$ cat src/rtl/gcd_pkg.sv
// ---------------------------------------------------------------------------
// gcd_pkg
// Shared definitions for the GCD engine.
//   gcd_state_t     : controller state encoding (IDLE, RUN, DONE)
//   gcd_max_latency : worst-case cycles from start edge to done for the
//                     binary (Stein) datapath at a given operand width
// Configuration macro: GCD_BINARY_EN (consumed by gcd_step / gcd_engine).
// ---------------------------------------------------------------------------
package gcd_pkg;

    typedef enum logic [1:0] {
        GCD_IDLE = 2'd0,
        GCD_RUN  = 2'd1,
        GCD_DONE = 2'd2
    } gcd_state_t;

    // Each binary step removes at least one bit from a or b, plus the
    // final finish-detect cycle.
    function automatic int gcd_max_latency(input int width);
        return 2 * width + 1;
    endfunction

endpackage : gcd_pkg

$ cat src/rtl/gcd_step.sv
// ---------------------------------------------------------------------------
// gcd_step
// Combinational single iteration of the GCD loop plus finish detection.
// Configuration macro: GCD_BINARY_EN
//   defined   : binary (Stein) step, carries the shared power-of-two count k
//   undefined : subtractive Euclid step, no k path
// Ports:
//   a, b    in  WIDTH  current operand registers
//   k       in  CNT_W  shared power-of-two count (binary mode only)
//   k_nxt   out CNT_W  next k (binary mode only)
//   a_nxt   out WIDTH  next a
//   b_nxt   out WIDTH  next b
//   fin     out 1      a==0, b==0 or a==b: result is ready
//   zero    out 1      both operands are zero
//   res     out WIDTH  result to latch when fin is high
// ---------------------------------------------------------------------------
module gcd_step #(
    parameter int WIDTH = 32
`ifdef GCD_BINARY_EN
   ,parameter int CNT_W = $clog2(WIDTH) + 1
`endif
) (
    input  logic [WIDTH-1:0] a,
    input  logic [WIDTH-1:0] b,
`ifdef GCD_BINARY_EN
    input  logic [CNT_W-1:0] k,
    output logic [CNT_W-1:0] k_nxt,
`endif
    output logic [WIDTH-1:0] a_nxt,
    output logic [WIDTH-1:0] b_nxt,
    output logic             fin,
    output logic             zero,
    output logic [WIDTH-1:0] res
);

    logic             a_zero;
    logic             b_zero;
    logic             a_gt_b;
    logic [WIDTH-1:0] diff_ab;
    logic [WIDTH-1:0] diff_ba;
    logic [WIDTH-1:0] base;

    assign a_zero  = (a == '0);
    assign b_zero  = (b == '0);
    assign a_gt_b  = (a > b);
    // Only the difference with the larger minuend is ever selected, so
    // neither selected result wraps.
    assign diff_ab = a - b;
    assign diff_ba = b - a;

    assign fin  = a_zero | b_zero | (a == b);
    assign zero = a_zero & b_zero;
    assign base = a_zero ? b : a;

`ifdef GCD_BINARY_EN
    assign res = base << k;
`else
    assign res = base;
`endif

    always_comb begin
        // NOTE: every output gets a default before the branches so no path
        // leaves it unassigned, which would otherwise infer a latch.
        a_nxt = a;
        b_nxt = b;
`ifdef GCD_BINARY_EN
        k_nxt = k;
        if (!a[0] && !b[0]) begin
            a_nxt = a >> 1;
            b_nxt = b >> 1;
            k_nxt = k + CNT_W'(1);
        end else if (!a[0]) begin
            a_nxt = a >> 1;
        end else if (!b[0]) begin
            b_nxt = b >> 1;
        end else if (a_gt_b) begin
            // odd - odd is even, so the shift drops no information
            a_nxt = diff_ab >> 1;
        end else begin
            b_nxt = diff_ba >> 1;
        end
`else
        if (a_gt_b) begin
            a_nxt = diff_ab;
        end else begin
            b_nxt = diff_ba;
        end
`endif
    end

endmodule : gcd_step

$ cat src/rtl/gcd_engine.sv
// ---------------------------------------------------------------------------
// gcd_engine
// Iterative GCD of two unsigned WIDTH-bit operands with a level go / sticky
// done handshake. Synchronous active-high reset.
// Configuration macro: GCD_BINARY_EN selects the binary (Stein) datapath;
// the default build uses the subtractive Euclid datapath.
// Ports:
//   clk   in  1      clock, rising edge
//   rst   in  1      synchronous active-high reset
//   go    in  1      start request, sampled in IDLE and DONE
//   in1   in  WIDTH  operand A, captured on the start edge
//   in2   in  WIDTH  operand B, captured on the start edge
//   out   out WIDTH  GCD result, held until the next result
//   done  out 1      result valid (DONE state)
//   busy  out 1      computing (RUN state)
//   err   out 1      both operands were zero; valid with done
// ---------------------------------------------------------------------------
module gcd_engine
    import gcd_pkg::*;
#(
    parameter int WIDTH = 32,
    parameter int CNT_W = $clog2(WIDTH) + 1
) (
    input  logic             clk,
    input  logic             rst,
    input  logic             go,
    input  logic [WIDTH-1:0] in1,
    input  logic [WIDTH-1:0] in2,
    output logic [WIDTH-1:0] out,
    output logic             done,
    output logic             busy,
    output logic             err
);

    if (WIDTH < 2 || CNT_W < 1) begin : g_param_check
        $error("gcd_engine: WIDTH must be >= 2 and CNT_W >= 1");
    end

    gcd_state_t       state_q, state_d;
    logic [WIDTH-1:0] a_q, a_d, a_nxt;
    logic [WIDTH-1:0] b_q, b_d, b_nxt;
    logic [WIDTH-1:0] out_d, res;
    logic             err_d, fin, zero;
`ifdef GCD_BINARY_EN
    logic [CNT_W-1:0] k_q, k_d, k_nxt;
`endif

    gcd_step #(
        .WIDTH (WIDTH)
`ifdef GCD_BINARY_EN
       ,.CNT_W (CNT_W)
`endif
    ) u_step (
        .a     (a_q),
        .b     (b_q),
`ifdef GCD_BINARY_EN
        .k     (k_q),
        .k_nxt (k_nxt),
`endif
        .a_nxt (a_nxt),
        .b_nxt (b_nxt),
        .fin   (fin),
        .zero  (zero),
        .res   (res)
    );

    assign done = (state_q == GCD_DONE);
    assign busy = (state_q == GCD_RUN);

    always_comb begin
        state_d = state_q;
        a_d     = a_q;
        b_d     = b_q;
        out_d   = out;
        err_d   = err;
`ifdef GCD_BINARY_EN
        k_d     = k_q;
`endif
        case (state_q)
            GCD_IDLE, GCD_DONE: begin
                if (go) begin
                    state_d = GCD_RUN;
                    a_d     = in1;
                    b_d     = in2;
                    err_d   = 1'b0;
`ifdef GCD_BINARY_EN
                    k_d     = '0;
`endif
                end
            end
            GCD_RUN: begin
                // Finish check has priority: stepping with a zero operand
                // would never terminate.
                if (fin) begin
                    state_d = GCD_DONE;
                    out_d   = res;
                    err_d   = zero;
                end else begin
                    a_d = a_nxt;
                    b_d = b_nxt;
`ifdef GCD_BINARY_EN
                    k_d = k_nxt;
`endif
                end
            end
            default: state_d = GCD_IDLE;
        endcase
    end

    // NOTE: sequential state uses non-blocking assignments so every register
    // samples the pre-edge values, independent of statement order.
    always_ff @(posedge clk) begin
        if (rst) begin
            state_q <= GCD_IDLE;
            a_q     <= '0;
            b_q     <= '0;
            out     <= '0;
            err     <= 1'b0;
`ifdef GCD_BINARY_EN
            k_q     <= '0;
`endif
        end else begin
            state_q <= state_d;
            a_q     <= a_d;
            b_q     <= b_d;
            out     <= out_d;
            err     <= err_d;
`ifdef GCD_BINARY_EN
            k_q     <= k_d;
`endif
        end
    end

endmodule : gcd_engine

$ cat config.mk
export PLATFORM = ihp-sg13g2
export DESIGN_NAME = gcd_engine
export DESIGN_NICKNAME = d
export VERILOG_FILES = /design/src/rtl/gcd_pkg.sv /design/src/rtl/gcd_step.sv /design/src/rtl/gcd_engine.sv
export SDC_FILE = /design/constraint.sdc
export NUM_CORES = 1
export LEC_CHECK = 0
export BUFFER_PORTS_ARGS = -buffer_cell sg13g2_buf_2
export CAP_MARGIN = 20
export CORE_MARGIN = 20
export CORE_UTILIZATION = 45
export CTS_CLUSTER_SIZE = 4
export DETAILED_ROUTE_END_ITERATION = 7
export GPL_TIMING_DRIVEN = 0
export PLACE_DENSITY = 0.64
export SYNTH_ARGS = -nofsm -noshare
export SYNTH_HDL_FRONTEND = slang
export SYNTH_HIERARCHICAL = 1
export SYNTH_SLANG_ARGS = --single-unit
export TNS_END_PERCENT = 5
$ cat constraint.sdc
create_clock -name clk -period 5.9 [get_ports clk]
set_input_delay 0.59 -clock clk [delete_from_list [all_inputs] [get_ports clk]]
set_output_delay 0.59 -clock clk [all_outputs]
set_load 0.02 [all_outputs]
==> flow_metrics.env, run 1 <==
export IMPL_power_per_standard_cell_area_mw_per_mm2=141
export IMPL_cp_endpoint="a_q[22]$_SDFFE_PP0P_"
export IMPL_ff2ff_setup_slack_ns=2.35
export IMPL_setup_worst_path_start="a_q[24]$_SDFFE_PP0P_"
export IMPL_rr_worst_depth=18
export IMPL_initial_core_util_pct=45.7
export IMPL_synth_yosys_warnings=4
export IMPL_detailedRoute_firstPassIterationCount=7
export IMPL_grt_util_all_layers_pct=11.6
export IMPL_p_int_uw=2010
export IMPL_cts_setup_buffers=0
export IMPL_final_power_uw=3140
export IMPL_fin_skew_ns=0.0144
export IMPL_tritoncts_num_sinks=99
export IMPL_crit_type="flop to flop"
export IMPL_hold_viol=0
export IMPL_critical_path_max_fanout=8
export IMPL_dominantRegCellSynth="dfrbpq_1"
export IMPL_die_h_um=247
export IMPL_first_global_vias=11198
export IMPL_synthesis_instances=1506
export IMPL_hold_path_depth=2
export IMPL_net_total_in_the_final_layout=1880
export IMPL_initialDrtViolationCount=838
export IMPL_hold_path_class="flop to flop"
export IMPL_timing_setup_tns_ns=0
export IMPL_port_buffers=100
export IMPL_actual_slew_at_the_worst_max_slew_pin_ns=0.618
export IMPL_clock_path_buffers=2
export IMPL_wl_mm=54.1
export IMPL_chipWidth_um=247
export IMPL_rsz0062_at_grt="false"
export IMPL_num_antenna_cells=0
export IMPL_final_layout_size_suffix_gt1_share_pct=11.6
export IMPL_cts_clk_slew_worst_paths_ns=0.03
export IMPL_final_setup_viol_count=0
export IMPL_avgViaCountPerCell=6.30
export IMPL_tapCellCount=0
export IMPL_detailroute_wirelength_metal3_mm=24.6
export IMPL_r2r_end="a_q[22]$_SDFFE_PP0P_"
export IMPL_final_critical_path_share_of_the_clock_period_pct=60.1
export IMPL_io_pins=102
export IMPL_status="complete, but fails checks"
export IMPL_hpwlAfterDp_mm=44.5
export IMPL_fanout_violations=1
export IMPL_leakage_power_figure_uw=1.34
export IMPL_most_common_layout_cells="inv_1, nor2_1, buf_1"
export IMPL_p_comb_share_pct=47.2
export IMPL_global_route_overflow_total=0
export IMPL_final_core_util_pct=53.0
export IMPL_tritoncts="built"
export IMPL_place_congestion=0.523
export IMPL_syn_avg_cell_area_sq_um=12.8
export IMPL_row_count=54
export IMPL_cap_violations=0
export IMPL_floorplan_die_area_sq_mm=0.0609
export IMPL_setup_worst_path_start_class="flop"
export IMPL_wl_metal4_mm=3.45
export IMPL_floorplan_core_area_sq_mm=0.0421
export IMPL_ys_seq_elements=99
export IMPL_synth_distinct_cells=42
export IMPL_grt_start_max_net_pins=17
export IMPL_post_route_min_period_ns=3.55
export IMPL_timing_rr_start="a_q[24]$_SDFFE_PP0P_"
export IMPL_critical_path_endpoint_type="flop"
export IMPL_synth_seq_area_share_pct=25.2
export IMPL_drc=0
export IMPL_seqPwrFrac_pct=32.0
export IMPL_flow_area_growth_from_synthesis_pct=16.1
export IMPL_post_synth_instance_area_sq_mm=0.0193
export IMPL_number_of_cells_upsized_or_downsized_after_cts=0
export IMPL_timing_max_slew_rel_slack_pct=75.4
export IMPL_critPathArrivalTime_ns=3.70
export IMPL_required_ns=6.05
export IMPL_swShare_pct=36.0
export IMPL_clk_insertion_delay_late_ns=0.31
export IMPL_clkPwrFrac_pct=20.8
export IMPL_layout_filler_cells=2557
export IMPL_grt_pass1_wl_mm=80.8
export IMPL_hold_buffers=0
export IMPL_via_count=11487
export IMPL_p_switching_uw=1130
export IMPL_cts_root_buf="buf_8"
export IMPL_antenna_violations_before_repair=0
export IMPL_peakVddDrop_mv=3.37
export IMPL_violations="fanout limit"
export IMPL_final_antenna_net_count=0
export IMPL_ctsHtreeMaxLevel=4
export IMPL_layout_cells_most_common="inv_1"
export IMPL_tritoncts_num_buffers=17
export IMPL_slew_violations=0
export IMPL_routedLengthmetal2_mm=26.1
export IMPL_post_drt_wl_per_cell_um=29.7
export IMPL_clock_fmax_ghz=0.282
-- worst max-delay path, stage by stage, from the launching register on --
cell      delay, ns
dfrbpq_1       0.22
buf_16         0.10
buf_1          0.18
nand2b_1       0.15
nand4_1        0.25
nor4_2         0.28
and3_1         0.19
nand4_1        0.29
and2_1         0.18
a21oi_2        0.10
buf_8          0.10
buf_1          0.23
buf_4          0.19
buf_1          0.31
nor2_1         0.14
xnor2_1        0.14
inv_1          0.05
mux2_1         0.12
a221oi_1       0.17
-- state kept, by name, summed over array words and instances, names as in the netlist --
register,flops
a_q,32
err,1
out,32
b_q,32
state_q,2
-- metal layers --
metal,global-route usage (%),share of wire [%],vias up
Metal3,18.7,45,482
Metal2,28.2,48,5336
Metal5,0,0,-
Metal4,0.442,6.4,0
Metal1,-,-,5669
-- kinds of logic (layout without fill, tap and decap cells) --
kind of cell	count (synthesis)	count (layout)	share of synthesized area [%]
flops	99	99	25.2
xor+xnor	119	119	8.97
simple gates	563	563	25.1
mux	66	66	6.22
compound gates	340	340	20.0
buf+inv	318	538	14.5
other cells	1	99	0.0377
-- worst min-delay path by stage --
| stage | from | slack [ns] | to |
|---|---|---|---|
| after detailed placement | out[13]$_SDFFE_PP0P_ | 0.29 | out[13]$_SDFFE_PP0P_ |
| after CTS | out[13]$_SDFFE_PP0P_ | 0.30 | out[13]$_SDFFE_PP0P_ |
| after floorplan | a_q[31]$_SDFFE_PP0P_ | 0.31 | a_q[31]$_SDFFE_PP0P_ |
| final | out[30]$_SDFFE_PP0P_ | 0.29 | out[30]$_SDFFE_PP0P_ |
| after global routing | out[30]$_SDFFE_PP0P_ | 0.32 | out[30]$_SDFFE_PP0P_ |
| after global placement | out[4]$_SDFFE_PP0P_ | 0.29 | out[4]$_SDFFE_PP0P_ |
-- per-stage QoR --
step,area [sq um],hold WS [ns],worst slack [ns],std cells
CTS,22300,0.298,2.40,1824
global placement,20900,0.287,3.26,1704
global route,22300,0.319,2.07,1824
floorplan,20000,0.309,3.74,1604
finish,22300,0.295,2.35,1824
detailed placement,21500,0.289,2.41,1794
-- final cells by class --
type                    instances  area [sq um]  area share [%]
clock buffers                  17           749            3.35
repair buffers                190          1560            6.98
plain buffers                 143          1830            8.20
multi-input cells            1088         11600            51.9
clock inverters                13          70.8           0.317
inverters                     175           958            4.29
tie cells                      99           719            3.22
flip-flops and latches         99          4850            21.7
-- Yosys cell counts, types with 2 or more instances --
cell	instances	area share [%]
or3_1	4	0.26
inv_1	174	4.9
buf_4	17	1.3
xor2_1	16	1.2
nand2_1	119	4.5
and4_2	2	0.17
or2_1	9	0.42
dfrbpq_1	99	25
nor4_1	28	1.6
nand2b_1	43	2.0
or4_1	3	0.23
nor3_1	14	0.66
a221oi_1	90	6.8
nand3_1	66	3.1
nand3b_1	6	0.40
nor2_1	169	6.4
buf_16	9	2.1
buf_8	16	2.0
a21o_1	68	4.5
nand2b_2	6	0.45
a22oi_1	6	0.34
nor2b_2	3	0.20
and2_1	20	0.94
buf_2	33	1.6
nor2_2	2	0.11
xnor2_1	103	7.8
buf_1	67	2.5
nand4_1	21	1.2
and3_1	2	0.13
nor4_2	2	0.23
nor2b_1	40	1.9
a21oi_1	106	5.0
o21ai_1	68	3.2
and4_1	2	0.15
mux2_1	66	6.2
-- power groups by stage --
stage          Combinational [uW]  Clock (uW)  Sequential, uW
2_1_floorplan                1060           0            1010
3_3_place_gp                 1390           0            1010
3_5_place_dp                 1440           0            1010
4_1_cts                      1450         665            1010
5_1_grt                      1600         694            1010
6_report                     1480         652            1010
(Power assumes the default switching activity.)
==> run 2, diff against run 1 <==
Clock period 5.9 ns to 3.7 ns, I/O delays scaled along.
==> flow_metrics.env, run 2 (same netlist as run 1, synthesis figures left out) <==
export IMPL_hpwlAfterDp_mm=44.5
export IMPL_leakage_power_figure_uw=1.34
export IMPL_floorplan_die_area_sq_mm=0.0609
export IMPL_wl_mm=54.1
export IMPL_row_count=54
export IMPL_setup_worst_path_start_class="flop"
export IMPL_grt_util_all_layers_pct=11.6
export IMPL_critical_path_endpoint_type="flop"
export IMPL_cts_root_buf="buf_8"
export IMPL_grt_pass1_wl_mm=80.8
export IMPL_post_drt_wl_per_cell_um=29.6
export IMPL_cts_setup_buffers=0
export IMPL_tritoncts_num_buffers=17
export IMPL_tritoncts_num_sinks=99
export IMPL_net_total_in_the_final_layout=1880
export IMPL_place_congestion=0.523
export IMPL_cts_clk_slew_worst_paths_ns=0.03
export IMPL_port_buffers=100
export IMPL_ctsHtreeMaxLevel=4
export IMPL_violations="fanout limit"
export IMPL_avgViaCountPerCell=6.29
export IMPL_die_h_um=247
export IMPL_tapCellCount=0
export IMPL_final_layout_size_suffix_gt1_share_pct=11.7
export IMPL_via_count=11479
export IMPL_antenna_violations_before_repair=0
export IMPL_initial_core_util_pct=45.7
export IMPL_detailedRoute_firstPassIterationCount=5
export IMPL_power_per_standard_cell_area_mw_per_mm2=224
export IMPL_layout_cells_most_common="inv_1"
export IMPL_fin_skew_ns=0.0143
export IMPL_flow_area_growth_from_synthesis_pct=16.1
export IMPL_crit_type="flop to flop"
export IMPL_cap_violations=0
export IMPL_timing_max_slew_rel_slack_pct=75.1
export IMPL_hold_path_class="input pin to flop"
export IMPL_clock_fmax_ghz=0.290
export IMPL_final_core_util_pct=53.0
export IMPL_slew_violations=0
export IMPL_rsz0062_at_grt="false"
export IMPL_clock_path_buffers=2
export IMPL_io_pins=102
export IMPL_drc=0
export IMPL_status="complete, but fails checks"
export IMPL_timing_setup_tns_ns=0
export IMPL_final_setup_viol_count=0
export IMPL_tritoncts="built"
export IMPL_required_ns=3.87
export IMPL_chipWidth_um=247
export IMPL_initialDrtViolationCount=829
export IMPL_num_antenna_cells=0
export IMPL_fanout_violations=1
export IMPL_most_common_layout_cells="inv_1, nor2_1, buf_1"
export IMPL_hold_buffers=0
export IMPL_layout_filler_cells=2556
export IMPL_critPathArrivalTime_ns=3.62
export IMPL_critical_path_max_fanout=8
export IMPL_first_global_vias=11198
export IMPL_grt_start_max_net_pins=17
export IMPL_peakVddDrop_mv=5.38
export IMPL_register_area_sq_mm=0.00485
export IMPL_hold_path_depth=3
export IMPL_rr_worst_depth=18
export IMPL_global_route_overflow_total=0
export IMPL_multi_input_logic_area_sq_mm=0.0116
export IMPL_post_route_min_period_ns=3.45
export IMPL_final_critical_path_share_of_the_clock_period_pct=93.2
export IMPL_clk_insertion_delay_late_ns=0.31
export IMPL_actual_slew_at_the_worst_max_slew_pin_ns=0.624
export IMPL_hold_viol=0
export IMPL_floorplan_core_area_sq_mm=0.0421
export IMPL_biggestRegsByFlops="a_q x32, b_q x32, out x32"
export IMPL_final_antenna_net_count=0
export IMPL_number_of_cells_upsized_or_downsized_after_cts=0
==> run 2: metal layers <==
| metal | vias to the layer above | GRT usage [%] | part of all wire, % | wire (um) |
|---|---|---|---|---|
| Metal5 | - | 0 | 0.094 | 51 |
| Metal2 | 5337 | 28.2 | 48 | 26000 |
| Metal4 | 11 | 0.442 | 6.4 | 3480 |
| Metal1 | 5667 | - | - | - |
| Metal3 | 464 | 18.7 | 45 | 24500 |
==> run 2: layout make-up <==
cell class	count	area share (%)
Buffer	143	8.20
Timing Repair Buffer	190	7.00
Inverter	175	4.29
Clock inverter	13	0.317
Sequential cell	99	21.7
Clock buffer	17	3.35
Tie cell	99	3.22
Multi-Input combinational cell	1088	51.9
==> run 2: power breakdown <==
part	internal, uW	switching, uW	total, uW
Sequential	1560	37.8	1600
Clock	659	381	1040
Combinational	981	1380	2360
Total	3200	1800	5000
==> run 2: worst paths after layout <==
| check | start | end | slack [ns] |
|---|---|---|---|
| setup / recovery | a_q[24]$_SDFFE_PP0P_ | b_q[11]$_SDFFE_PP0P_ | 0.25 |
| hold / removal | rst | out[13]$_SDFFE_PP0P_ | 0.29 |
| setup reg to reg | a_q[24]$_SDFFE_PP0P_ | b_q[11]$_SDFFE_PP0P_ | 0.25 |
| hold reg to reg | out[30]$_SDFFE_PP0P_ | out[30]$_SDFFE_PP0P_ | 0.29 |
==> run 2: critical path, cell delays in order, from the launching register on <==
cell and delay (ns):
dfrbpq_1 0.22, buf_16 0.10, buf_1 0.18, nand2b_1 0.15
nand4_1 0.26, nor4_2 0.28, and3_1 0.20, nand4_1 0.28
and2_1 0.18, a21oi_2 0.10, buf_8 0.10, buf_1 0.22
buf_4 0.18, buf_1 0.26, nand2_1 0.12, xnor2_1 0.16
inv_1 0.06, mux2_1 0.12, a221oi_1 0.14
==> run 2: per-stage QoR <==
step	power [uW]	area (sq um)	std cells	hold WS (ns)	worst slack, ns
after floorplan	3300	20000	1604	0.309	1.54
final	5000	22300	1824	0.287	0.253
after global routing	5280	22300	1824	0.255	0.0116
after global placement	3820	20900	1704	0.287	1.06
after detailed placement	3920	21500	1794	0.289	0.213
after CTS	4980	22300	1824	0.264	0.196
